The PDK used here is ASAP7 with modified .lib files: the timing, capacitance and power values were changed, while the .lef, .gds and wire RC files are unchanged. All results below are for the modified .lib, and differ from what the original PDK gives.

[config.mk]
export PLATFORM = asap7
export DESIGN_NAME = xgmii_encoder_flat
export DESIGN_NICKNAME = d
export VERILOG_FILES = /design/src/rtl/xgmii_encoder_if.sv /design/src/rtl/xgmii_encoder.sv /design/src/flat_wrapper.sv
export SDC_FILE = /design/constraint.sdc
export NUM_CORES = 1
export LEC_CHECK = 0
export ABC_AREA = 1
export BUFFER_PORTS_ARGS = -buffer_cell BUFx2_ASAP7_75t_R
export CORE_MARGIN = 3
export CORE_UTILIZATION = 40
export CORNER = TC
export DETAILED_ROUTE_END_ITERATION = 10
export HOLD_SLACK_MARGIN = 6.0
export PLACE_DENSITY = 0.57
export SYNTH_ARGS = -nofsm -noshare
export SYNTH_HDL_FRONTEND = slang
export SYNTH_SLANG_ARGS = --single-unit
export TC_NLDM_LIB_FILES = /design/modified/asap7sc7p5t_AO_RVT_TT_nldm_211120.lib /design/modified/asap7sc7p5t_INVBUF_RVT_TT_nldm_220122.lib /design/modified/asap7sc7p5t_OA_RVT_TT_nldm_211120.lib /design/modified/asap7sc7p5t_SIMPLE_RVT_TT_nldm_211120.lib /design/modified/asap7sc7p5t_SEQ_RVT_TT_nldm_220123.lib
[constraint.sdc]
# times in ps, capacitances in fF
create_clock -name clk -period 600 [get_ports clk]
set_input_delay 60 -clock clk [delete_from_list [all_inputs] [get_ports clk]]
set_output_delay 60 -clock clk [all_outputs]
set_load 2 [all_outputs]
[src/rtl/xgmii_encoder_if.sv]
`timescale 1ns/1ps
`default_nettype none
// ============================================================================
//  Module   : xgmii_encoder_if
//  Purpose  : XGMII word input and 64b/66b block output bundle for the
//             transmit-side encoder (master = MAC/sink side, slave = encoder)
//  Revision : 1.0  initial release
// ============================================================================
interface xgmii_encoder_if #(
  parameter int XGMII_DATA_WIDTH = 32,
  parameter int XGMII_DATA_BYTES = XGMII_DATA_WIDTH / 8,
  parameter int PCS_DATA_WIDTH   = 64
) ();
  logic [XGMII_DATA_WIDTH-1:0] in_xgmii_data;
  logic [XGMII_DATA_BYTES-1:0] in_xgmii_ctl;
  logic                        in_xgmii_valid;
  logic                        out_xgmii_ready;
  logic [PCS_DATA_WIDTH-1:0]   out_encoded_data;
  logic [1:0]                  out_encoded_header;
  logic                        out_encoded_valid;
  logic                        in_encoded_ready;
  logic                        out_encode_error;

  // Environment side: drives XGMII words and the block-accept strobe
  modport master (
    output in_xgmii_data, in_xgmii_ctl, in_xgmii_valid, in_encoded_ready,
    input  out_xgmii_ready, out_encoded_data, out_encoded_header,
           out_encoded_valid, out_encode_error
  );

  // Encoder side
  modport slave (
    input  in_xgmii_data, in_xgmii_ctl, in_xgmii_valid, in_encoded_ready,
    output out_xgmii_ready, out_encoded_data, out_encoded_header,
           out_encoded_valid, out_encode_error
  );
endinterface
`default_nettype wire

[src/rtl/xgmii_encoder.sv]
`timescale 1ns/1ps
`default_nettype none
// ============================================================================
//  Module   : xgmii_encoder
//  Purpose  : 10G PCS transmit 64b/66b encoder. Pairs two 32-bit XGMII words
//             into a 64-bit column, classifies it (data/idle/start/terminate),
//             tracks packet framing and emits a block with a 2-bit sync header.
//  Revision : 1.0  initial release
// ============================================================================
module xgmii_encoder #(
  parameter int XGMII_DATA_WIDTH = 32,
  parameter int XGMII_DATA_BYTES = XGMII_DATA_WIDTH / 8,
  parameter int PCS_DATA_WIDTH   = 64
) (
  input  wire logic       clk,
  input  wire logic       rst,
  xgmii_encoder_if.slave  bus
);

  localparam logic [0:0] c_st_low  = 1'b0;
  localparam logic [0:0] c_st_high = 1'b1;

  localparam logic [7:0] c_idle  = 8'h07;
  localparam logic [7:0] c_start = 8'hFB;
  localparam logic [7:0] c_term  = 8'hFD;

  localparam logic [1:0] c_hdr_data = 2'b01;
  localparam logic [1:0] c_hdr_ctrl = 2'b10;

  // Block type codes for T0..T7, T0 in the low byte
  localparam logic [63:0] c_term_types = {8'hFF, 8'hE1, 8'hD2, 8'hCC,
                                          8'hB4, 8'hAA, 8'h99, 8'h87};
  localparam logic [63:0] c_err_block  = {8'h1E, {8{7'h1E}}};

  logic [0:0]                  r_state;
  logic [XGMII_DATA_WIDTH-1:0] r_lo_data;
  logic [XGMII_DATA_BYTES-1:0] r_lo_ctl;
  logic                        r_in_packet;
  logic [PCS_DATA_WIDTH-1:0]   r_data;
  logic [1:0]                  r_hdr;
  logic                        r_valid;
  logic                        r_err;

  logic                          w_ready;
  logic                          w_accept;
  logic                          w_load;
  logic [PCS_DATA_WIDTH-1:0]     w_col;
  logic [2*XGMII_DATA_BYTES-1:0] w_ctl;
  logic [7:0]                    w_lane_idle;
  logic                          w_is_data;
  logic                          w_is_idle;
  logic                          w_is_s0;
  logic                          w_is_s4;
  logic                          w_is_term;
  logic [PCS_DATA_WIDTH-1:0]     w_term_payload;
  logic [PCS_DATA_WIDTH-1:0]     w_next_data;
  logic [1:0]                    w_next_hdr;
  logic                          w_next_err;
  logic                          w_next_pkt;

  // A pending block only stalls the high word, since that is what overwrites it
  assign w_ready  = (r_state == c_st_low) | ~r_valid | bus.in_encoded_ready;
  assign w_accept = bus.in_xgmii_valid & w_ready;
  assign w_load   = w_accept & (r_state == c_st_high);

  // The column is the held low half plus the word presented this cycle
  assign w_col = {bus.in_xgmii_data, r_lo_data};
  assign w_ctl = {bus.in_xgmii_ctl, r_lo_ctl};

  // Classify the column against the legal block formats
  always_comb begin
    w_lane_idle = '0;
    for (int k = 0; k < 8; k++) begin
      w_lane_idle[k] = (w_col[8*k +: 8] == c_idle);
    end
    w_is_data = (w_ctl == 8'h00);
    w_is_idle = (w_ctl == 8'hFF) && (&w_lane_idle);
    w_is_s0   = (w_ctl == 8'h01) && (w_col[7:0] == c_start);
    w_is_s4   = (w_ctl == 8'h1F) && (&w_lane_idle[3:0]) && (w_col[39:32] == c_start);
    w_is_term      = 1'b0;
    w_term_payload = '0;
    for (int n = 0; n < 8; n++) begin
      // Lanes 0..n are masked in so only lanes above the terminate must be idle
      if ((w_ctl == (8'hFF << n)) && (w_col[8*n +: 8] == c_term) &&
          ((w_lane_idle | (8'hFF >> (7 - n))) == 8'hFF)) begin
        w_is_term      = 1'b1;
        w_term_payload = (w_col << (64 - 8*n)) >> 8;
        w_term_payload[63:56] = c_term_types[8*n +: 8];
      end
    end
  end

  // Select the block to emit and the next framing state
  always_comb begin
    w_next_data = c_err_block;
    w_next_hdr  = c_hdr_ctrl;
    w_next_err  = 1'b1;
    w_next_pkt  = 1'b0;
    if (w_is_data) begin
      if (r_in_packet) begin
        w_next_data = w_col;
        w_next_hdr  = c_hdr_data;
        w_next_err  = 1'b0;
        w_next_pkt  = 1'b1;
      end
    end else if (w_is_idle) begin
      if (!r_in_packet) begin
        w_next_data = {8'h1E, 56'h0};
        w_next_err  = 1'b0;
      end
    end else if (w_is_s0 || w_is_s4) begin
      // A repeated start is flagged but the packet is still considered open
      w_next_pkt = 1'b1;
      if (!r_in_packet) begin
        w_next_data = w_is_s0 ? {8'h78, w_col[63:8]} : {8'h33, 32'h0, w_col[63:40]};
        w_next_err  = 1'b0;
      end
    end else if (w_is_term) begin
      if (r_in_packet) begin
        w_next_data = w_term_payload;
        w_next_err  = 1'b0;
      end
    end
  end

  // Collector: hold the low word, advance on every accepted word
  always_ff @(posedge clk or posedge rst) begin
    if (rst) begin
      r_state   <= c_st_low;
      r_lo_data <= '0;
      r_lo_ctl  <= '0;
    end else if (w_accept) begin
      if (r_state == c_st_low) begin
        r_lo_data <= bus.in_xgmii_data;
        r_lo_ctl  <= bus.in_xgmii_ctl;
        r_state   <= c_st_high;
      end else begin
        r_state   <= c_st_low;
      end
    end
  end

  // Output register and framing flag; block held until downstream accepts it
  always_ff @(posedge clk or posedge rst) begin
    if (rst) begin
      r_data      <= '0;
      r_hdr       <= 2'b00;
      r_valid     <= 1'b0;
      r_err       <= 1'b0;
      r_in_packet <= 1'b0;
    end else begin
      r_err <= 1'b0;
      if (w_load) begin
        r_data      <= w_next_data;
        r_hdr       <= w_next_hdr;
        r_valid     <= 1'b1;
        r_err       <= w_next_err;
        r_in_packet <= w_next_pkt;
      end else if (bus.in_encoded_ready) begin
        r_valid <= 1'b0;
      end
    end
  end

  assign bus.out_xgmii_ready    = w_ready;
  assign bus.out_encoded_data   = r_data;
  assign bus.out_encoded_header = r_hdr;
  assign bus.out_encoded_valid  = r_valid;
  assign bus.out_encode_error   = r_err;

endmodule
`default_nettype wire

[src/flat_wrapper.sv]
// flat-port wrapper written by rule: the top's interface ports become plain ports
module xgmii_encoder_flat 
#(
  parameter int XGMII_DATA_WIDTH = 32,
  parameter int XGMII_DATA_BYTES = XGMII_DATA_WIDTH / 8,
  parameter int PCS_DATA_WIDTH   = 64
)
  (clk, rst, bus_in_xgmii_data, bus_in_xgmii_ctl, bus_in_xgmii_valid, bus_in_encoded_ready, bus_out_xgmii_ready, bus_out_encoded_data, bus_out_encoded_header, bus_out_encoded_valid, bus_out_encode_error);
  xgmii_encoder_if #(.XGMII_DATA_WIDTH(XGMII_DATA_WIDTH), .XGMII_DATA_BYTES(XGMII_DATA_BYTES), .PCS_DATA_WIDTH(PCS_DATA_WIDTH)) bus_i ();
  input  wire logic clk;
  input  wire logic rst;
  input wire logic [$bits(bus_i.in_xgmii_data)-1:0] bus_in_xgmii_data;
  input wire logic [$bits(bus_i.in_xgmii_ctl)-1:0] bus_in_xgmii_ctl;
  input wire logic [$bits(bus_i.in_xgmii_valid)-1:0] bus_in_xgmii_valid;
  input wire logic [$bits(bus_i.in_encoded_ready)-1:0] bus_in_encoded_ready;
  output wire logic [$bits(bus_i.out_xgmii_ready)-1:0] bus_out_xgmii_ready;
  output wire logic [$bits(bus_i.out_encoded_data)-1:0] bus_out_encoded_data;
  output wire logic [$bits(bus_i.out_encoded_header)-1:0] bus_out_encoded_header;
  output wire logic [$bits(bus_i.out_encoded_valid)-1:0] bus_out_encoded_valid;
  output wire logic [$bits(bus_i.out_encode_error)-1:0] bus_out_encode_error;
  assign bus_i.in_xgmii_data = bus_in_xgmii_data;
  assign bus_i.in_xgmii_ctl = bus_in_xgmii_ctl;
  assign bus_i.in_xgmii_valid = bus_in_xgmii_valid;
  assign bus_i.in_encoded_ready = bus_in_encoded_ready;
  assign bus_out_xgmii_ready = bus_i.out_xgmii_ready;
  assign bus_out_encoded_data = bus_i.out_encoded_data;
  assign bus_out_encoded_header = bus_i.out_encoded_header;
  assign bus_out_encoded_valid = bus_i.out_encoded_valid;
  assign bus_out_encode_error = bus_i.out_encode_error;
  xgmii_encoder #(.XGMII_DATA_WIDTH(XGMII_DATA_WIDTH), .XGMII_DATA_BYTES(XGMII_DATA_BYTES), .PCS_DATA_WIDTH(PCS_DATA_WIDTH)) u_core (.clk(clk), .rst(rst), .bus(bus_i));
endmodule
[asap7_excerpts/config.mk]
# Some lines of asap7/config.mk
# A value set with ?= is a default, which the design's own settings replace.
export DONT_USE_CELLS          = *x1p*_ASAP7* *xp*_ASAP7*
export DONT_USE_CELLS          += SDF* ICG*
export PLACE_DENSITY ?= 0.60
export MIN_ROUTING_LAYER       ?= M2
export MIN_CLK_ROUTING_LAYER   ?= M4
export MAX_ROUTING_LAYER       ?= M7
[asap7_excerpts/tech.lef]
# Some lines of asap7/lef/asap7_tech_1x_201209.lef
LAYER M2
  TYPE ROUTING ;
  DIRECTION HORIZONTAL ;
  WIDTH 0.018 ;
  PITCH 0.045 0.036 ;
END M2
LAYER M3
  TYPE ROUTING ;
  DIRECTION VERTICAL ;
  PITCH 0.036 ;
  WIDTH 0.018 ;
END M3
LAYER M4
  TYPE ROUTING ;
  DIRECTION HORIZONTAL ;
  PITCH 0.048 ;
  WIDTH 0.024 ;
END M4
LAYER M5
  TYPE ROUTING ;
  DIRECTION VERTICAL ;
  PITCH 0.048 ;
  WIDTH 0.024 ;
END M5
LAYER M6
  TYPE ROUTING ;
  DIRECTION HORIZONTAL ;
  PITCH 0.064 ;
  WIDTH 0.032 ;
END M6
LAYER M7
  TYPE ROUTING ;
  DIRECTION VERTICAL ;
  PITCH 0.064 ;
  WIDTH 0.032 ;
  TYPE ROUTING ;
  DIRECTION VERTICAL ;
END M7
# Some lines of asap7/lef/asap7sc7p5t_28_R_1x_220121a.lef
SITE asap7sc7p5t
  CLASS CORE ;
  SIZE 0.054 BY 0.270 ;
END asap7sc7p5t
[asap7_excerpts/setRC.tcl]
# Some lines of asap7/setRC.tcl
# Resistance in kohm and capacitance in fF, per um of wire. Final timing uses extracted values instead.
set_layer_rc -layer M2 -resistance 4.62311E-02 -capacitance 1.84542E-01
set_layer_rc -layer M3 -resistance 3.63251E-02 -capacitance 1.53955E-01
set_layer_rc -layer M4 -resistance 2.03083E-02 -capacitance 1.89434E-01
set_layer_rc -layer M5 -resistance 1.93005E-02 -capacitance 1.71593E-01
set_layer_rc -layer M6 -resistance 1.18619E-02 -capacitance 1.76146E-01
set_layer_rc -layer M7 -resistance 1.25311E-02 -capacitance 1.47030E-01
set_wire_rc -signal -resistance 3.23151E-02 -capacitance 1.73323E-01
set_wire_rc -clock -resistance 5.13971E-02 -capacitance 1.44549E-01
[asap7_excerpts/modified/cells.lib]
/* modified .lib (not the original values) */
/* Excerpt of the modified library that the flow read. It holds, for a selection of cell families,
   the type with the most instances after synthesis (run 1). Some cells of the worst setup path
   after synthesis (run 1) are included. Some of that path's arcs have their delay table, with only
   the index points near the path's slews and loads. Where several tables fit an arc's edges, the
   slowest sets its delay; tables that set no delay on this path are left out. The other tables are
   samples, cut to their first index points. Units and nominal conditions, the same in each file,
   are given once. Other cells, attributes and tables are omitted. */
/* /design/modified/asap7sc7p5t_AO_RVT_TT_nldm_211120.lib (modified) */
library (asap7sc7p5t_AO_RVT_TT_nldm_211120) {
  delay_model : table_lookup;
  capacitive_load_unit (1,ff);
  leakage_power_unit : "1pW";
  time_unit : "1ps";
  voltage_unit : "1V";
  input_threshold_pct_fall : 50;
  input_threshold_pct_rise : 50;
  nom_voltage : 0.7;
  output_threshold_pct_fall : 50;
  output_threshold_pct_rise : 50;
  slew_lower_threshold_pct_fall : 10;
  slew_lower_threshold_pct_rise : 10;
  slew_upper_threshold_pct_fall : 90;
  slew_upper_threshold_pct_rise : 90;
  lu_table_template (delay_template_7x7_x1) {
    variable_1 : input_net_transition;
    variable_2 : total_output_net_capacitance;
  }
  cell (AOI21x1_ASAP7_75t_R) {
    area : 0.11664;
    leakage_power () {
      value : 138.385;
    }
    pin (Y) {
      direction : output;
      function : "(!A1 * !B) + (!A2 * !B)";
    }
    pin (A1) {
      direction : input;
      capacitance : 0.85664;
    }
    pin (A2) {
      direction : input;
      capacitance : 0.741733;
    }
    pin (B) {
      direction : input;
      capacitance : 0.873465;
    }
  }
  cell (AOI22x1_ASAP7_75t_R) {
    area : 0.1458;
    pin (Y) {
      direction : output;
      function : "(!A1 * !B1) + (!A1 * !B2) + (!A2 * !B1) + (!A2 * !B2)";
      timing () {
        related_pin : "B2";
        timing_sense : negative_unate;
        timing_type : combinational;
        when : "(!A1 * A2 * B1)";
        cell_rise (delay_template_7x7_x1) {
          index_1 ("10, 20, 40, 80");
          index_2 ("0.72, 1.44, 2.88");
          values ( \
            "15.4067, 18.7688, 25.3444", \
            "18.2585, 21.71, 28.3265", \
            "22.4738, 26.5597, 34.1001", \
            "28.4435, 33.6821, 42.7199" \
          );
        }
      }
    }
    pin (A1) {
      direction : input;
      capacitance : 0.824863;
    }
    pin (A2) {
      direction : input;
      capacitance : 0.928212;
    }
    pin (B1) {
      direction : input;
      capacitance : 0.75264;
    }
    pin (B2) {
      direction : input;
      capacitance : 0.86344;
    }
  }
}
/* /design/modified/asap7sc7p5t_INVBUF_RVT_TT_nldm_220122.lib (modified) */
library (asap7sc7p5t_INVBUF_RVT_TT_nldm_211120) {
  lu_table_template (delay_template_7x7_x1) {
    variable_1 : input_net_transition;
    variable_2 : total_output_net_capacitance;
  }
  cell (BUFx2_ASAP7_75t_R) {
    area : 0.0729;
    leakage_power () {
      value : 147.34;
    }
    pin (Y) {
      direction : output;
      function : "A";
    }
    pin (A) {
      direction : input;
      capacitance : 0.438109;
    }
  }
  cell (BUFx4f_ASAP7_75t_R) {
    area : 0.11664;
    pin (Y) {
      direction : output;
      function : "A";
      timing () {
        related_pin : "A";
        timing_sense : positive_unate;
        timing_type : combinational;
        cell_fall (delay_template_7x7_x1) {
          index_1 ("10, 20, 40, 80");
          index_2 ("5.76, 11.52, 23.04");
          values ( \
            "27.6509, 34.1244, 46.1418", \
            "32.1666, 38.6241, 50.5832", \
            "40.0312, 46.6109, 58.6649", \
            "50.8519, 57.6311, 69.8212" \
          );
        }
      }
    }
    pin (A) {
      direction : input;
      capacitance : 0.823436;
    }
  }
  cell (INVx1_ASAP7_75t_R) {
    area : 0.04374;
    leakage_power () {
      value : 97.2017;
    }
    pin (Y) {
      direction : output;
      function : "!A";
      timing () {
        related_pin : "A";
        timing_sense : negative_unate;
        timing_type : combinational;
        cell_fall (delay_template_7x7_x1) {
          index_1 ("10, 20");
          index_2 ("0.72, 1.44");
          values ( \
            "9.10136, 11.9883", \
            "11.9252, 15.7817" \
          );
        }
      }
    }
    pin (A) {
      direction : input;
      capacitance : 0.576533;
    }
  }
}
/* /design/modified/asap7sc7p5t_OA_RVT_TT_nldm_211120.lib (modified) */
library (asap7sc7p5t_OA_RVT_TT_nldm_211120) {
  lu_table_template (delay_template_7x7_x1) {
    variable_1 : input_net_transition;
    variable_2 : total_output_net_capacitance;
  }
  cell (OAI21x1_ASAP7_75t_R) {
    area : 0.11664;
    leakage_power () {
      value : 128.878;
    }
    pin (Y) {
      direction : output;
      function : "(!A1 * !A2) + (!B)";
      timing () {
        related_pin : "A2";
        timing_sense : negative_unate;
        timing_type : combinational;
        cell_fall (delay_template_7x7_x1) {
          index_1 ("20, 40, 80");
          index_2 ("0.72, 1.44");
          values ( \
            "16.1227, 19.5722", \
            "20.39, 24.5571", \
            "25.9591, 31.5356" \
          );
        }
      }
    }
    pin (A1) {
      direction : input;
      capacitance : 1.05678;
    }
    pin (A2) {
      direction : input;
      capacitance : 0.904872;
    }
    pin (B) {
      direction : input;
      capacitance : 1.18816;
    }
  }
}
/* /design/modified/asap7sc7p5t_SIMPLE_RVT_TT_nldm_211120.lib (modified) */
library (asap7sc7p5t_SIMPLE_RVT_TT_nldm_211120) {
  lu_table_template (delay_template_7x7_x1) {
    variable_1 : input_net_transition;
    variable_2 : total_output_net_capacitance;
  }
  power_lut_template (power_template_7x7_x1) {
    variable_1 : input_transition_time;
    variable_2 : total_output_net_capacitance;
  }
  cell (AND2x2_ASAP7_75t_R) {
    area : 0.08748;
    leakage_power () {
      value : 146.79;
    }
    pin (Y) {
      direction : output;
      function : "(A * B)";
    }
    pin (A) {
      direction : input;
      capacitance : 0.357661;
    }
    pin (B) {
      direction : input;
      capacitance : 0.389478;
    }
  }
  cell (AND3x1_ASAP7_75t_R) {
    area : 0.08748;
    pin (Y) {
      direction : output;
      function : "(A * B * C)";
      timing () {
        related_pin : "B";
        timing_sense : positive_unate;
        timing_type : combinational;
        cell_rise (delay_template_7x7_x1) {
          index_1 ("40, 80, 160");
          index_2 ("1.44, 2.88");
          values ( \
            "34.1009, 40.6426", \
            "39.9638, 46.6283", \
            "48.1499, 54.9234" \
          );
        }
      }
    }
    pin (A) {
      direction : input;
      capacitance : 0.436419;
    }
    pin (B) {
      direction : input;
      capacitance : 0.409231;
    }
    pin (C) {
      direction : input;
      capacitance : 0.408695;
    }
  }
  cell (NAND2x1_ASAP7_75t_R) {
    area : 0.08748;
    leakage_power () {
      value : 94.8849;
    }
    pin (Y) {
      direction : output;
      function : "(!A) + (!B)";
      timing () {
        related_pin : "B";
        timing_sense : negative_unate;
        timing_type : combinational;
        cell_fall (delay_template_7x7_x1) {
          index_1 ("20, 40");
          index_2 ("0.72, 1.44");
          values ( \
            "11.0331, 14.1575", \
            "13.936, 18.2511" \
          );
        }
      }
      internal_power () {
        related_pin : "B";
        rise_power (power_template_7x7_x1) {
          index_1 ("5, 10, 20");
          index_2 ("0.72, 1.44, 2.88");
          values ( \
            "0.197773, 0.20564, 0.212012", \
            "0.189992, 0.196156, 0.203286", \
            "0.182295, 0.186985, 0.19409" \
          );
        }
      }
    }
    pin (A) {
      direction : input;
      capacitance : 1.00999;
    }
    pin (B) {
      direction : input;
      capacitance : 1.01014;
    }
  }
  cell (NOR2x1_ASAP7_75t_R) {
    area : 0.08748;
    leakage_power () {
      value : 151.816;
    }
    pin (Y) {
      direction : output;
      function : "(!A * !B)";
      timing () {
        related_pin : "B";
        timing_sense : negative_unate;
        timing_type : combinational;
        cell_fall (delay_template_7x7_x1) {
          index_1 ("10, 20, 40, 80");
          index_2 ("5.76, 11.52");
          values ( \
            "24.4898, 42.3075", \
            "27.834, 45.618", \
            "34.5741, 52.315", \
            "46.2675, 66.2309" \
          );
        }
      }
      internal_power () {
        related_pin : "B";
        rise_power (power_template_7x7_x1) {
          index_1 ("5, 10, 20");
          index_2 ("0.72, 1.44, 2.88");
          values ( \
            "0.19843, 0.202319, 0.205114", \
            "0.192139, 0.198123, 0.199783", \
            "0.18782, 0.191008, 0.194551" \
          );
        }
      }
    }
    pin (A) {
      direction : input;
      capacitance : 0.821115;
    }
    pin (B) {
      direction : input;
      capacitance : 0.834088;
    }
  }
  cell (OR3x1_ASAP7_75t_R) {
    area : 0.08748;
    leakage_power () {
      value : 181.767;
    }
    pin (Y) {
      direction : output;
      function : "(A) + (B) + (C)";
      timing () {
        related_pin : "A";
        timing_sense : positive_unate;
        timing_type : combinational;
        cell_rise (delay_template_7x7_x1) {
          index_1 ("5, 10");
          index_2 ("0.72, 1.44");
          values ( \
            "18.2274, 22.42", \
            "20.5231, 24.7078" \
          );
        }
      }
    }
    pin (A) {
      direction : input;
      capacitance : 0.526443;
    }
    pin (B) {
      direction : input;
      capacitance : 0.492225;
    }
    pin (C) {
      direction : input;
      capacitance : 0.49248;
    }
  }
  cell (TIEHIx1_ASAP7_75t_R) {
    area : 0.04374;
    leakage_power () {
      value : 1.19249;
    }
    pin (H) {
      direction : output;
      function : "1";
    }
  }
}
/* /design/modified/asap7sc7p5t_SEQ_RVT_TT_nldm_220123.lib (modified) */
library (asap7sc7p5t_SEQ_RVT_TT_nldm_220123) {
  lu_table_template (delay_template_7x7) {
    variable_1 : input_net_transition;
    variable_2 : total_output_net_capacitance;
  }
  power_lut_template (passive_power_template_7x1) {
    variable_1 : input_transition_time;
  }
  cell (DFFASRHQNx1_ASAP7_75t_R) {
    area : 0.37908;
    leakage_power () {
      value : 389.549;
    }
    pin (QN) {
      direction : output;
      function : "IQN";
      timing () {
        related_pin : "CLK";
        timing_sense : non_unate;
        timing_type : rising_edge;
        cell_fall (delay_template_7x7) {
          index_1 ("5, 10, 20");
          index_2 ("2.88, 5.76, 11.52");
          values ( \
            "115.612, 138.71, 175.887", \
            "118.586, 141.684, 178.87", \
            "124.367, 147.469, 184.657" \
          );
        }
      }
    }
    pin (CLK) {
      direction : input;
      capacitance : 0.439754;
      internal_power () {
        when : "(!D * !RESETN * !SETN * !QN)";
        rise_power (passive_power_template_7x1) {
          index_1 ("5, 10");
          values ( \
            "0.146858, 0.145259" \
          );
        }
      }
    }
    pin (D) {
      direction : input;
      capacitance : 0.533595;
    }
    pin (RESETN) {
      direction : input;
      capacitance : 0.7028;
    }
    pin (SETN) {
      direction : input;
      capacitance : 1.02548;
    }
    ff (IQN,IQNN) {
      clear : "!SETN";
      clocked_on : "CLK";
      next_state : "!D";
      preset : "!RESETN";
    }
  }
}
Results with the modified .lib:
**Yosys cells after proc, flatten, opt, wreduce, memory -nomap -nowiden**

Index checks and enable logic that the tools add are counted.

- Bits in registers: 106
- Bits of input ports: 40
- Output and inout port bits: 69
- Logic and storage cells: 113

- Equality and inequality tests: 34
- Mux-type cells: 40
- Bitwise operators: 6
- Reductions and logical operators: 25

Operators by type and width:

| cell | count |
|---|---|
| two-way mux 64 bit | 15 |
| == test 8 bit (second input constant) | 18 |
| == test 8 x 3 -> 1 bit (second input constant) | 8 |
| two-way mux 63 bit | 1 |
| two-way mux 54 bit | 1 |
| two-way mux 1 bit | 21 |
| logical AND 1 bit | 19 |
| == test 8 x 1 -> 1 bit (second input constant) | 1 |
| == test 8 x 5 -> 1 bit (second input constant) | 1 |
| zero test 8 bit | 1 |
| AND reduction 8 bit | 1 |
| == test 7 bit (second input constant) | 1 |
| == test 6 bit (second input constant) | 1 |
| == test 5 bit (second input constant) | 1 |
| == test 4 bit (second input constant) | 1 |
| two-way mux 2 bit | 2 |
| AND reduction 4 bit | 1 |
| == test 3 bit (second input constant) | 1 |
| bitwise AND 1 bit | 2 |
| == test 2 bit (second input constant) | 1 |
| NOT 1 bit | 2 |
| OR 1 bit | 2 |
| AND reduction 2 bit | 1 |
| nonzero test 2 bit | 1 |
| logical OR 1 bit | 1 |

**Depth between registers and ports, before layout**

Gate-level depths: netlist (run 1).

- Word-level depth: 16
- Depth in mapped cells: 18
- Depth with buffers taken out: 15

**Worst setup path after synthesis (run 1)**

No wires, ideal clock.

- Kind: reg2reg
- From: reg u_core.r_lo_data[6]
- To: reg u_core.r_data[10], in the netlist u_core.bus.out_encoded_data[10]
- Library setup time: 46.7 ps
- Data arrival time: 443.9 ps
- Data required time: 553.3 ps
- Path slack: 109.4 ps
- Stages on the path, launching flop included: 13
- Path buffers: 2
- Clock period less this slack: 490.6 ps
- Cell sequence: DFFASRHQNx1 -> INVx1 -> AND3x1 -> NAND2x1 -> NOR2x1 -> NOR2x1 -> BUFx3 -> BUFx4f -> AOI22x1 -> OAI21x1 -> AOI21x1 -> INVx1 -> AOI22x1

- Cells in the longest elaborated chain, start to end: 15
- Elaborated cells on any way between the ends: 26
- Those cells by class: 3 x eq/ne; 14 x mux; 9 x reduce/logical

Ends and longest elaborated chain:

| element | RTL line | source |
|---|---|---|
| start, declared | xgmii_encoder.sv:36 | `logic [XGMII_DATA_WIDTH-1:0] r_lo_data;` |
| start signal, assigned | xgmii_encoder.sv:134 | `r_lo_data <= bus.in_xgmii_data;` |
| == test 8 bit | xgmii_encoder.sv:84 | `if ((w_ctl == (8'hFF << n)) && (w_col[8*n +: 8] == c_term) &&` |
| logical AND 1 bit (2 in series) | xgmii_encoder.sv:84 |  |
| two-way mux 1 bit (8 in series) | xgmii_encoder.sv:84 |  |
| two-way mux 64 bit | xgmii_encoder.sv:118 | `end else if (w_is_term) begin` |
| two-way mux 64 bit | xgmii_encoder.sv:111 | `end else if (w_is_s0 \|\| w_is_s4) begin` |
| two-way mux 64 bit (*) | xgmii_encoder.sv:106 | `end else if (w_is_idle) begin` |
| two-way mux 64 bit (*) | xgmii_encoder.sv:99 | `if (w_is_data) begin` |
| end signal, assigned | xgmii_encoder.sv:154 | `r_data <= w_next_data;` |
| end, declared | xgmii_encoder.sv:39 | `logic [PCS_DATA_WIDTH-1:0] r_data;` |

Every way passes the cells marked *; elsewhere a longest branch is shown, timed or not.
A chain may end at the register's enable or synchronous reset.

**Worst setup path in the final report (run 1)**

- From: reg u_core.r_lo_data[31]
- To: reg u_core.r_data[47], in the netlist u_core.bus.out_encoded_data[47]

- Cells in the longest elaborated chain, start to end: 15
- Elaborated cells on any way between the ends: 36
- Those cells by class: 5 x eq/ne; 20 x mux; 11 x reduce/logical

Ends and longest elaborated chain:

| element | RTL line | source |
|---|---|---|
| == test 8 x 3 -> 1 bit | xgmii_encoder.sv:74 | `w_lane_idle[k] = (w_col[8*k +: 8] == c_idle);` |
| == test 7 bit or == test 6 bit (tied branches) | xgmii_encoder.sv:85 | `((w_lane_idle \| (8'hFF >> (7 - n))) == 8'hFF)) begin` |
| logical AND 1 bit | xgmii_encoder.sv:84 |  |
| two-way mux 1 bit or two-way mux 64 bit (tied branches) (7 in series) | xgmii_encoder.sv:84 |  |
| two-way mux 1 bit or two-way mux 64 bit (tied branches) | xgmii_encoder.sv:84, xgmii_encoder.sv:119 |  |
| two-way mux 64 bit | xgmii_encoder.sv:118 |  |
| two-way mux 64 bit | xgmii_encoder.sv:111 |  |
| two-way mux 64 bit (*) | xgmii_encoder.sv:106 |  |
| two-way mux 64 bit (*) | xgmii_encoder.sv:99 |  |

Marks and branches as above.

**The excerpt's cells in the synthesized netlist (run 1)**

Instances and area:

| cell | count | total area (um2) |
|---|---|---|
| NOR2x1 | 280 | 24.494 |
| INVx1 | 219 | 9.579 |
| NAND2x1 | 181 | 15.834 |
| AOI21x1 | 130 | 15.163 |
| DFFASRHQNx1 | 106 | 40.182 |
| AND2x2 | 63 | 5.511 |
| BUFx2 | 57 | 4.155 |
| AOI22x1 | 52 | 7.582 |
| AND3x1 | 48 | 4.199 |
| OAI21x1 | 45 | 5.249 |
| BUFx4f | 10 | 1.166 |
| OR3x1 | 8 | 0.700 |
| TIEHIx1 | 1 | 0.044 |
| types not in the excerpt (23) | 293 | 34.992 |
| all cells | 1493 | 168.851 |

**Cell delays on the worst setup path before layout (run 1)**

No wires, ideal clock.

- Kind: reg2reg
- Clock arrival at the launching flip-flop: 0.0 ps

Arc by arc:

| cell | timing arc | transitions | slew at the input (ps) | fanout | output load (fF) | cell delay (ps) | arrival at the output (ps) |
|---|---|---|---|---|---|---|---|
| DFFASRHQNx1 | CLK -> QN | rise -> fall | 0.0 | 5 | 3.88 | 120.7 | 120.7 |
| INVx1 | A -> Y | fall -> rise | 76.6 | 5 | 2.94 | 45.0 | 165.7 |
| AND3x1 | B -> Y | rise -> rise | 52.5 | 4 | 2.80 | 42.1 | 207.9 |
| NAND2x1 | B -> Y | rise -> fall | 31.1 | 1 | 0.82 | 13.2 | 221.0 |
| NOR2x1 | A -> Y | fall -> rise | 15.1 | 3 | 2.85 | 19.9 | 240.9 |
| NOR2x1 | B -> Y | rise -> fall | 27.7 | 7 | 6.58 | 33.0 | 273.9 |
| BUFx3 | A -> Y | fall -> fall | 48.4 | 10 | 7.24 | 47.2 | 321.0 |
| BUFx4f | A -> Y | fall -> fall | 26.9 | 10 | 8.08 | 37.5 | 358.5 |
| AOI22x1 | B2 -> Y | fall -> rise | 22.9 | 1 | 0.90 | 19.8 | 378.3 |
| OAI21x1 | A2 -> Y | rise -> fall | 34.4 | 1 | 0.87 | 20.0 | 398.4 |
| AOI21x1 | B -> Y | fall -> rise | 25.8 | 1 | 0.58 | 17.6 | 416.0 |
| INVx1 | A -> Y | rise -> fall | 19.3 | 1 | 0.81 | 12.2 | 428.2 |
| AOI22x1 | A1 -> Y | fall -> rise | 12.7 | 1 | 0.53 | 15.7 | 443.9 |

- Data arrival time: 443.9 ps
- Data required time: 553.3 ps
- Path slack: 109.4 ps

Results with the modified .lib:
==> metrics.log, run 1 <==
INFO  metric run_status = complete, no violations
INFO  metric totalNegativeSetupSlack = 0 ps
INFO  metric detailroute.via_count = 14,458
INFO  metric globalRouteTotalUtil = 0.09842
INFO  metric largest_family_of_logic_cells_by_synthesized_area = simple AND/OR/NAND/NOR gates
INFO  metric routed_wire_length_per_instance = 3.170 um
INFO  metric cp_data_arrival_time = 637 ps
INFO  metric rsz0062_at_grt = false
INFO  metric latest_clock_arrival_within_the_worst_skew_pair = 95 ps
INFO  metric n_antenna_cell = 0
INFO  metric path_common_cell = AOI21x1
INFO  metric power_density = 3878 nW/um^2
INFO  metric whs = 15.35 ps
INFO  metric number_of_global_route_vias_before_repair = 12,420
INFO  metric crit_path_end_kind = flop
INFO  metric layout-area-overhead-vs-synth = 10.31%
INFO  metric drc_errors = 0
INFO  metric utilization = 0.4482
INFO  metric postRouteAntennaNets = 0
INFO  metric drv.max_cap_violation_count = 0
INFO  metric m3_wirelength = 2.647 mm
INFO  metric m2_length = 2.179 mm
INFO  metric tritoncts = built
INFO  metric start_util = 0.4064
INFO  metric maximum_number_of_pins_on_one_net_before_global_route_repair = 53
INFO  metric boundaryPins = 109
INFO  metric drt_iter0_drc = 297
INFO  metric core-area = 415.5 sq um
INFO  metric synth_top_cells_by_area = DFFASRHQNx1 (24%), NOR2x1 (15%), NAND2x1 (9.4%)
INFO  metric ys.warnings.count = 1
INFO  metric post_drt_via_cell_ratio = 7.777
INFO  metric cts.htree.levels = 3
INFO  metric place.gp.congestion = 0.6524
INFO  metric hold_path.class = primary input to flop
INFO  metric minimum_clock_period_after_layout = 569.2 ps
INFO  metric rows = 75
INFO  metric totalWireLength = 5.893 mm
INFO  metric cp.required = 668 ps
INFO  metric die_w = 26.55 um
INFO  metric synth_area_per_cell = 0.1131 sq um
INFO  metric dominant_cell_type_by_area_after_synthesis = DFFASRHQNx1
INFO  metric buffer_ports.inserted = 108
INFO  metric crit_path_max_cell_delay = 150 ps
INFO  metric die_y = 26.55 um
INFO  metric synth_adder_area_share = 0
INFO  metric place_hpwl = 4.639 mm
INFO  metric crit_type = flop to flop
INFO  metric pre_cts_ws = 62.91 ps
INFO  metric slew_viol_final = 0
INFO  metric clock_tree.buffer_depth = 2
INFO  metric seq_area_frac_synth = 0.2380
INFO  metric ctsRootBufferMaster = BUFx4
INFO  metric detailedRoute.firstPassIterationCount = 6
INFO  metric topRoutingLayerUsed = M5
INFO  metric synth-xor-area-share = 0
INFO  metric gate_count_of_the_mapped_netlist = 1,493
INFO  metric yosys.cell_types.count = 36
INFO  metric leakage = 182.0 nW
INFO  metric critical-path-slowest-cell = DFFASRHQNx1
INFO  metric fin_crit_sh = 0.9487
INFO  metric instances_no_fill = 1,859
INFO  metric die_area = 704.6 sq um
INFO  metric post_cts_resized = 0
INFO  metric finalSetupViolations = 0
INFO  metric globalRouteOverflowTotal = 0
INFO  metric cp-start-kind = flop
INFO  metric place_inst = 1,813
INFO  metric cts.reportedPaths.clkPinSlew = 40 ps
INFO  metric cts_made_buffers = 9
INFO  metric worst_slack = 30.76 ps
INFO  metric power.ir.vdd_worst = 1.309 mV
INFO  metric wl_m4 = 844 um
INFO  metric report.power.total = 722.4 uW
INFO  metric fmaxAchievable = 1757 MHz
INFO  metric drive_gt1_frac = 0.2089
INFO  metric grt_first_pass_wirelength = 8.300 mm
INFO  metric nets = 1,744
INFO  metric cts_setup_buffers = 0
INFO  metric worstPathCellList = INVx1, AND3x1, AND2x2, NAND3x1, NOR2x1, NOR3x2, AOI21x1, BUFx3, INVx2, AOI21x1, AOI21x1, NOR2x1
INFO  metric worst_clock_skew = 7.616 ps
INFO  metric synth_simple_gate_area_share = 0.3877
INFO  metric maxSlewHeadroom = 0.3206
INFO  metric synthesized_cell_area = 168.9 sq um
INFO  metric worst_slew_pin_slew = 217.4 ps
INFO  metric number_of_failing_hold_endpoints_at_the_final_stage = 0
INFO  metric dpl-instance-area = 182.3 sq um
INFO  metric ys_seq_elements = 106
INFO  metric yosys.area.top_type_share = 0.2380
INFO  metric synth_compound_area_frac = 0.2578
INFO  metric fin_area = 186.3 sq um
INFO  metric clock_tree_sinks = 106
INFO  metric cp_max_fo = 10
-- state kept, by name, summed over array words and instances (netlist names) --
signal and cells:
u_core.r_lo_ctl 4, u_core.r_state 1, u_core.r_in_packet 1, u_core.bus.out_encoded_header 2, u_core.bus.out_encode_error 1, u_core.bus.out_encoded_data 64, u_core.bus.out_encoded_valid 1, u_core.r_lo_data 32
-- repair_timing --
| action | CTS | global route |
|---|---|---|
| hold buffers | 29 | 1 |
| setup endpoints to repair | 0 | 0 |
| hold endpoints to repair | 57 | 1 |
-- cell usage in the layout (no fill, tap or decap), types with 2 or more instances in the layout --
cell type,netlist,final
AO22x1,4,4
BUFx6f,7,7
OA22x2,3,3
BUFx4,0,9
TIEHIx1,1,106
AOI22x1,52,52
AND2x2,63,63
OR3x1,8,8
OA211x2,2,2
AO221x1,15,15
AND3x1,48,48
NAND2x2,4,4
INVx1,219,217
AOI21x1,130,130
AOI211x1,4,4
INVx2,5,6
AO21x1,75,75
AOI221x1,7,7
BUFx2,57,140
OAI21x1,45,45
NOR3x2,3,3
OA21x2,34,34
NAND3x1,25,25
NAND2x1,181,181
AND4x1,22,22
DFFASRHQNx1,106,106
BUFx3,31,56
NOR3x1,26,26
NOR2x1,280,280
NOR2x2,14,14
AND2x4,2,2
INVx3,6,9
-- final timing paths --
path	slack (ps)	endpoint	cells past startpoint	startpoint
worst min-delay path	15	u_core.r_lo_data[27]$_DFFE_PP0P_	4	bus_in_xgmii_data[27]
worst max-delay path	31	u_core.bus.out_encoded_data[47]$_DFFE_PP0P_	12	u_core.r_lo_data[31]$_DFFE_PP0P_
worst min register to register	92	u_core.bus.out_encoded_data[19]$_DFFE_PP0P_	1	u_core.bus.out_encoded_data[19]$_DFFE_PP0P_
min in group asynchronous	30	u_core.bus.out_encoded_header[0]$_DFFE_PP0P_	5	rst
worst max register to register	31	u_core.bus.out_encoded_data[47]$_DFFE_PP0P_	12	u_core.r_lo_data[31]$_DFFE_PP0P_
max in group asynchronous	409	u_core.r_lo_data[2]$_DFFE_PP0P_	6	rst
-- kinds of logic after synthesis --
group           Yosys count
simple gates            679
compound gates          371
buf+inv                 336
flops                   106
other cells               1
-- per-layer routing --
metal / up-vias / global-route usage
M5: 0 / 0.02811
M2: 8059 / 0.2271
M6: 0 / 0
M1: 5096 / -
M3: 1155 / 0.1840
M4: 148 / 0.04169
M7: - / 0
-- cell type report --
cell class | count | area, sq um
Timing Repair Buffer | 201 | 15.98
Tie cell | 106 | 4.636
Clock inverter | 5 | 0.6707
Tap cell | 150 | 4.374
Inverter | 230 | 10.35
Fill cell | 2403 | 229.3
Clock buffer | 11 | 1.064
Sequential cell | 106 | 40.18
Multi-Input combinational cell | 1050 | 109.0
-- cells in the mapped netlist (all sizes together) --
cell type,count
AND2,65
AND3,49
AND4,22
AND5,1
AO21,75
AO22,4
AO221,15
AOI21,130
AOI211,4
AOI22,52
AOI221,7
BUF,106
DFFASRHQN,106
INV,230
NAND2,185
NAND3,26
NOR2,294
NOR3,29
OA21,34
OA211,2
OA22,3
OAI21,45
OR3,8
TIEHI,1
-- critical path: cells and delay by family, from the launching register on --
kind	cells	cell delay [ps]
AOI/OAI and AO/OA	3	70
buffers and inverters	3	149
DFF	1	150
and+or+nand+nor	6	165
-- power breakdown --
group	internal, mW	switching (mW)	leakage, nW	total [mW]
combinational	0.131	0.272	154	0.404
clock	0.0262	0.0740	2.36	0.100
sequential	0.157	0.0612	25.5	0.219
total	0.315	0.407	182	0.722
Power figures use the tool's default switching activity.
==> run 2, diff against run 1 <==
--- a/config.mk
+++ b/config.mk
@@ -12,7 +12,6 @@
 export CORNER = TC
 export DETAILED_ROUTE_END_ITERATION = 10
 export HOLD_SLACK_MARGIN = 6.0
-export PLACE_DENSITY = 0.57
 export SYNTH_ARGS = -nofsm -noshare
 export SYNTH_HDL_FRONTEND = slang
 export SYNTH_SLANG_ARGS = --single-unit
Results with the modified .lib:
==> run 2 against run 1 <==
Critical path type unchanged. Sequential power is essentially flat. Setup slack gained 22 ps. Critical path depth is the same. Final area shrank 0.66%. Largest power group unchanged. Register-to-register slack gained 22 ps. Highest routed layer is now M6.
==> metrics.log, run 2 (synthesis gave the netlist of run 1 again) <==
INFO  metric run_status = complete, no violations
INFO  metric cts_made_buffers = 9 (unchanged)
INFO  metric power_density = 3896 nW/um^2 (+0.46%)
INFO  metric largest_reg_flops = 64 (unchanged)
INFO  metric layout_commonest_cell = NOR2x1
INFO  metric slew_viol_final = 0 (unchanged)
INFO  metric pre_cts_ws = 69.71 ps (+6.801 ps)
INFO  metric minimum_clock_period_after_layout = 547.1 ps (-22.12 ps)
INFO  metric clock_tree_sinks = 106 (unchanged)
INFO  metric internal_power = 313.2 uW (-0.52%)
INFO  metric place.gp.congestion = 0.6537 (+0.20%)
INFO  metric cp.required = 667 ps (about the same)
INFO  metric wl_m4 = 931 um (+10%)
INFO  metric detailedRoute.firstPassIterationCount = 4 (-2)
INFO  metric utilization = 0.4453 (-0.002948)
INFO  metric number_of_global_route_vias_before_repair = 12,255 (-1.3%)
INFO  metric worst_slew_pin_slew = 245.5 ps (+28.08 ps)
INFO  metric cp_max_fo = 23 (+13)
INFO  metric number_of_failing_hold_endpoints_at_the_final_stage = 0 (unchanged)
INFO  metric drive_gt1_frac = 0.2009 (-0.007948)
INFO  metric latest_clock_arrival_within_the_worst_skew_pair = 91 ps (-4 ps)
INFO  metric fin_crit_sh = 0.9119 (-0.03687)
INFO  metric rsz0062_at_grt = false
INFO  metric critPathCapture = u_core.bus.out_encoded_data[47]$_DFFE_PP0P_
INFO  metric cts.reportedPaths.clkPinSlew = 40 ps (about the same)
INFO  metric power.share.clock = 0.140 (about the same)
INFO  metric grt_first_pass_wirelength = 8.180 mm (-1.4%)
INFO  metric fmaxAchievable = 1828 MHz (+4.0%)
INFO  metric worstReg2RegStart = u_core.r_lo_data[31]$_DFFE_PP0P_
INFO  metric logic_pwr_share = 0.554 (-0.005)
INFO  metric power_switching_share = 0.5654 (+0.001360)
INFO  metric cp-start-kind = flop
INFO  metric m3_wirelength = 2.592 mm (-2.1%)
INFO  metric drt_iter0_drc = 237 (-20%)
INFO  metric globalRouteOverflowTotal = 0 (unchanged)
INFO  metric post_drt_via_cell_ratio = 7.713 (-0.82%)
INFO  metric totalWireLength = 5.815 mm (-1.3%)
INFO  metric globalRouteTotalUtil = 0.09642 (-0.001994)
INFO  metric rows = 75 (unchanged)
INFO  metric drc_errors = 0 (unchanged)
INFO  metric n_antenna_cell = 0 (unchanged)
INFO  metric detailroute.via_count = 14,208 (-1.7%)
INFO  metric die_area = 704.6 sq um (unchanged)
INFO  metric maximum_number_of_pins_on_one_net_before_global_route_repair = 68 (+28%)
INFO  metric worst_slack = 52.88 ps (+22.12 ps)
INFO  metric place_hpwl = 4.518 mm (-2.6%)
INFO  metric cts.htree.levels = 3 (unchanged)
INFO  metric drv.max_cap_violation_count = 0 (unchanged)
INFO  metric layout-area-overhead-vs-synth = 9.585%
INFO  metric crit_path_end_kind = flop
INFO  metric worst_clock_skew = 6.929 ps (-0.6868 ps)
INFO  metric rr_endpoint = u_core.bus.out_encoded_data[47]$_DFFE_PP0P_
INFO  metric cp_data_arrival_time = 614 ps (-23 ps)
INFO  metric ctsRootBufferMaster = BUFx4
INFO  metric postRouteAntennaNets = 0 (unchanged)
INFO  metric die_y = 26.55 um (unchanged)
INFO  metric clock_tree.buffer_depth = 2 (unchanged)
INFO  metric maxSlewHeadroom = 0.2329 (-0.08776)
INFO  metric ff2ff_setup_slack = 53 ps (+22 ps)
INFO  metric r2r_cells = 12 (unchanged)
INFO  metric timing.critical_path.from = u_core.r_lo_data[31]$_DFFE_PP0P_
INFO  metric power.net_switching = 407.6 uW (about the same)
INFO  metric report.power.total = 720.9 uW (-0.20%)
INFO  metric hold_path.class = primary input to flop
INFO  metric totalNegativeSetupSlack = 0 ps (unchanged)
INFO  metric leakage = 180.7 nW (-0.69%)
INFO  metric tritoncts = built
INFO  metric routed_wire_length_per_instance = 3.157 um (-0.41%)
INFO  metric core-area = 415.5 sq um (unchanged)
INFO  metric crit_type = flop to flop
INFO  metric start_util = 0.4064 (unchanged)
INFO  metric finalSetupViolations = 0 (unchanged)
INFO  metric die_w = 26.55 um (unchanged)
INFO  metric m2_length = 2.051 mm (-5.9%)
INFO  metric boundaryPins = 109 (unchanged)
INFO  metric buffer_ports.inserted = 108 (unchanged)
INFO  metric nets = 1,728 (-0.92%)
INFO  metric layout.cells.most_common_list = NOR2x1 (280), INVx1 (217), NAND2x1 (181), AOI21x1 (130), BUFx2 (128)
INFO  metric power.ir.vdd_worst = 1.409 mV (+7.6%)
INFO  metric power.sequential.fraction = 0.306 (+0.003)
INFO  metric post_cts_resized = 0 (unchanged)
## run 2: changes by cell type in the layout (fill, tap and decap cells not counted)
| cell | delta |
|---|---|
| BUFx2 | -12 |
| BUFx3 | -7 |
| BUFx4f | +1 |
| BUFx6f | +1 |
## run 2: final cells by class
type / instances / area [sq um]
fillers: 2280 / 230.5
multi-input cells: 1050 / 109.0
flip-flops and latches: 106 / 40.18
repair buffers: 185 / 14.78
inverters: 230 / 10.35
tie cells: 106 / 4.636
well taps: 150 / 4.374
clock buffers: 10 / 1.035
clock inverters: 5 / 0.6707
## run 2: what timing repair did
item,4_1_cts,5_1_grt
setup buffers,0,0
hold buffers,20,0
setup endpoints to repair,0,0
endpoints found under the hold margin,62,0
## run 2: power by group through the flow
| stage | registers (mW) | clock network [mW] | logic [mW] |
|---|---|---|---|
| floorplan | 0.204 | 0 | 0.280 |
| global placement | 0.223 | 0 | 0.396 |
| detailed placement | 0.223 | 0 | 0.397 |
| CTS | 0.219 | 0.102 | 0.401 |
| global route | 0.225 | 0.107 | 0.422 |
| finish | 0.221 | 0.101 | 0.399 |
## run 2: worst min path at each step
stage | startpoint | end | slack (ps) | cells after the start
5_1_grt | bus_in_xgmii_ctl[2] | u_core.r_lo_ctl[2]$_DFFE_PP0P_ | 8 | 3
4_1_cts | bus_in_xgmii_ctl[2] | u_core.r_lo_ctl[2]$_DFFE_PP0P_ | 10 | 3
3_3_place_gp | bus_in_encoded_ready | u_core.bus.out_encoded_valid$_DFFE_PP0P_ | 77 | 2
2_1_floorplan | bus_in_encoded_ready | u_core.bus.out_encoded_valid$_DFFE_PP0P_ | 54 | 1
6_report | bus_in_xgmii_data[14] | u_core.r_lo_data[14]$_DFFE_PP0P_ | 11 | 3
3_5_place_dp | bus_in_encoded_ready | u_core.bus.out_encoded_valid$_DFFE_PP0P_ | 77 | 2
## run 2: stage by stage
| stage | instance area [sq um] | hold WS, ps | instances |
|---|---|---|---|
| floorplan | 173.4 | 53.51 | 1598 |
| global placement | 181.9 | 77.17 | 1807 |
| detailed placement | 181.9 | 77.27 | 1807 |
| CTS | 185.0 | 9.863 | 1842 |
| global route | 185.0 | 7.982 | 1842 |
| finish | 185.0 | 11.40 | 1842 |
## run 2: critical path: stages (launching register included)
cell         delay (ps)
DFFASRHQNx1         154
INVx1                79
AND3x1               41
AND2x2               26
NAND3x1              14
NOR2x1               26
NOR3x2               28
AOI21x1              24
BUFx6f               45
INVx2                22
AOI21x1              19
AOI21x1              16
NOR2x1               10
## run 2: per-layer routing
metal / global-route usage / share of wire
M2: 0.2203 / 0.35
M5: 0.02682 / 0.041
M7: 0 / 0
M3: 0.1788 / 0.45
M6: 0 / 0.00034
M4: 0.04588 / 0.16
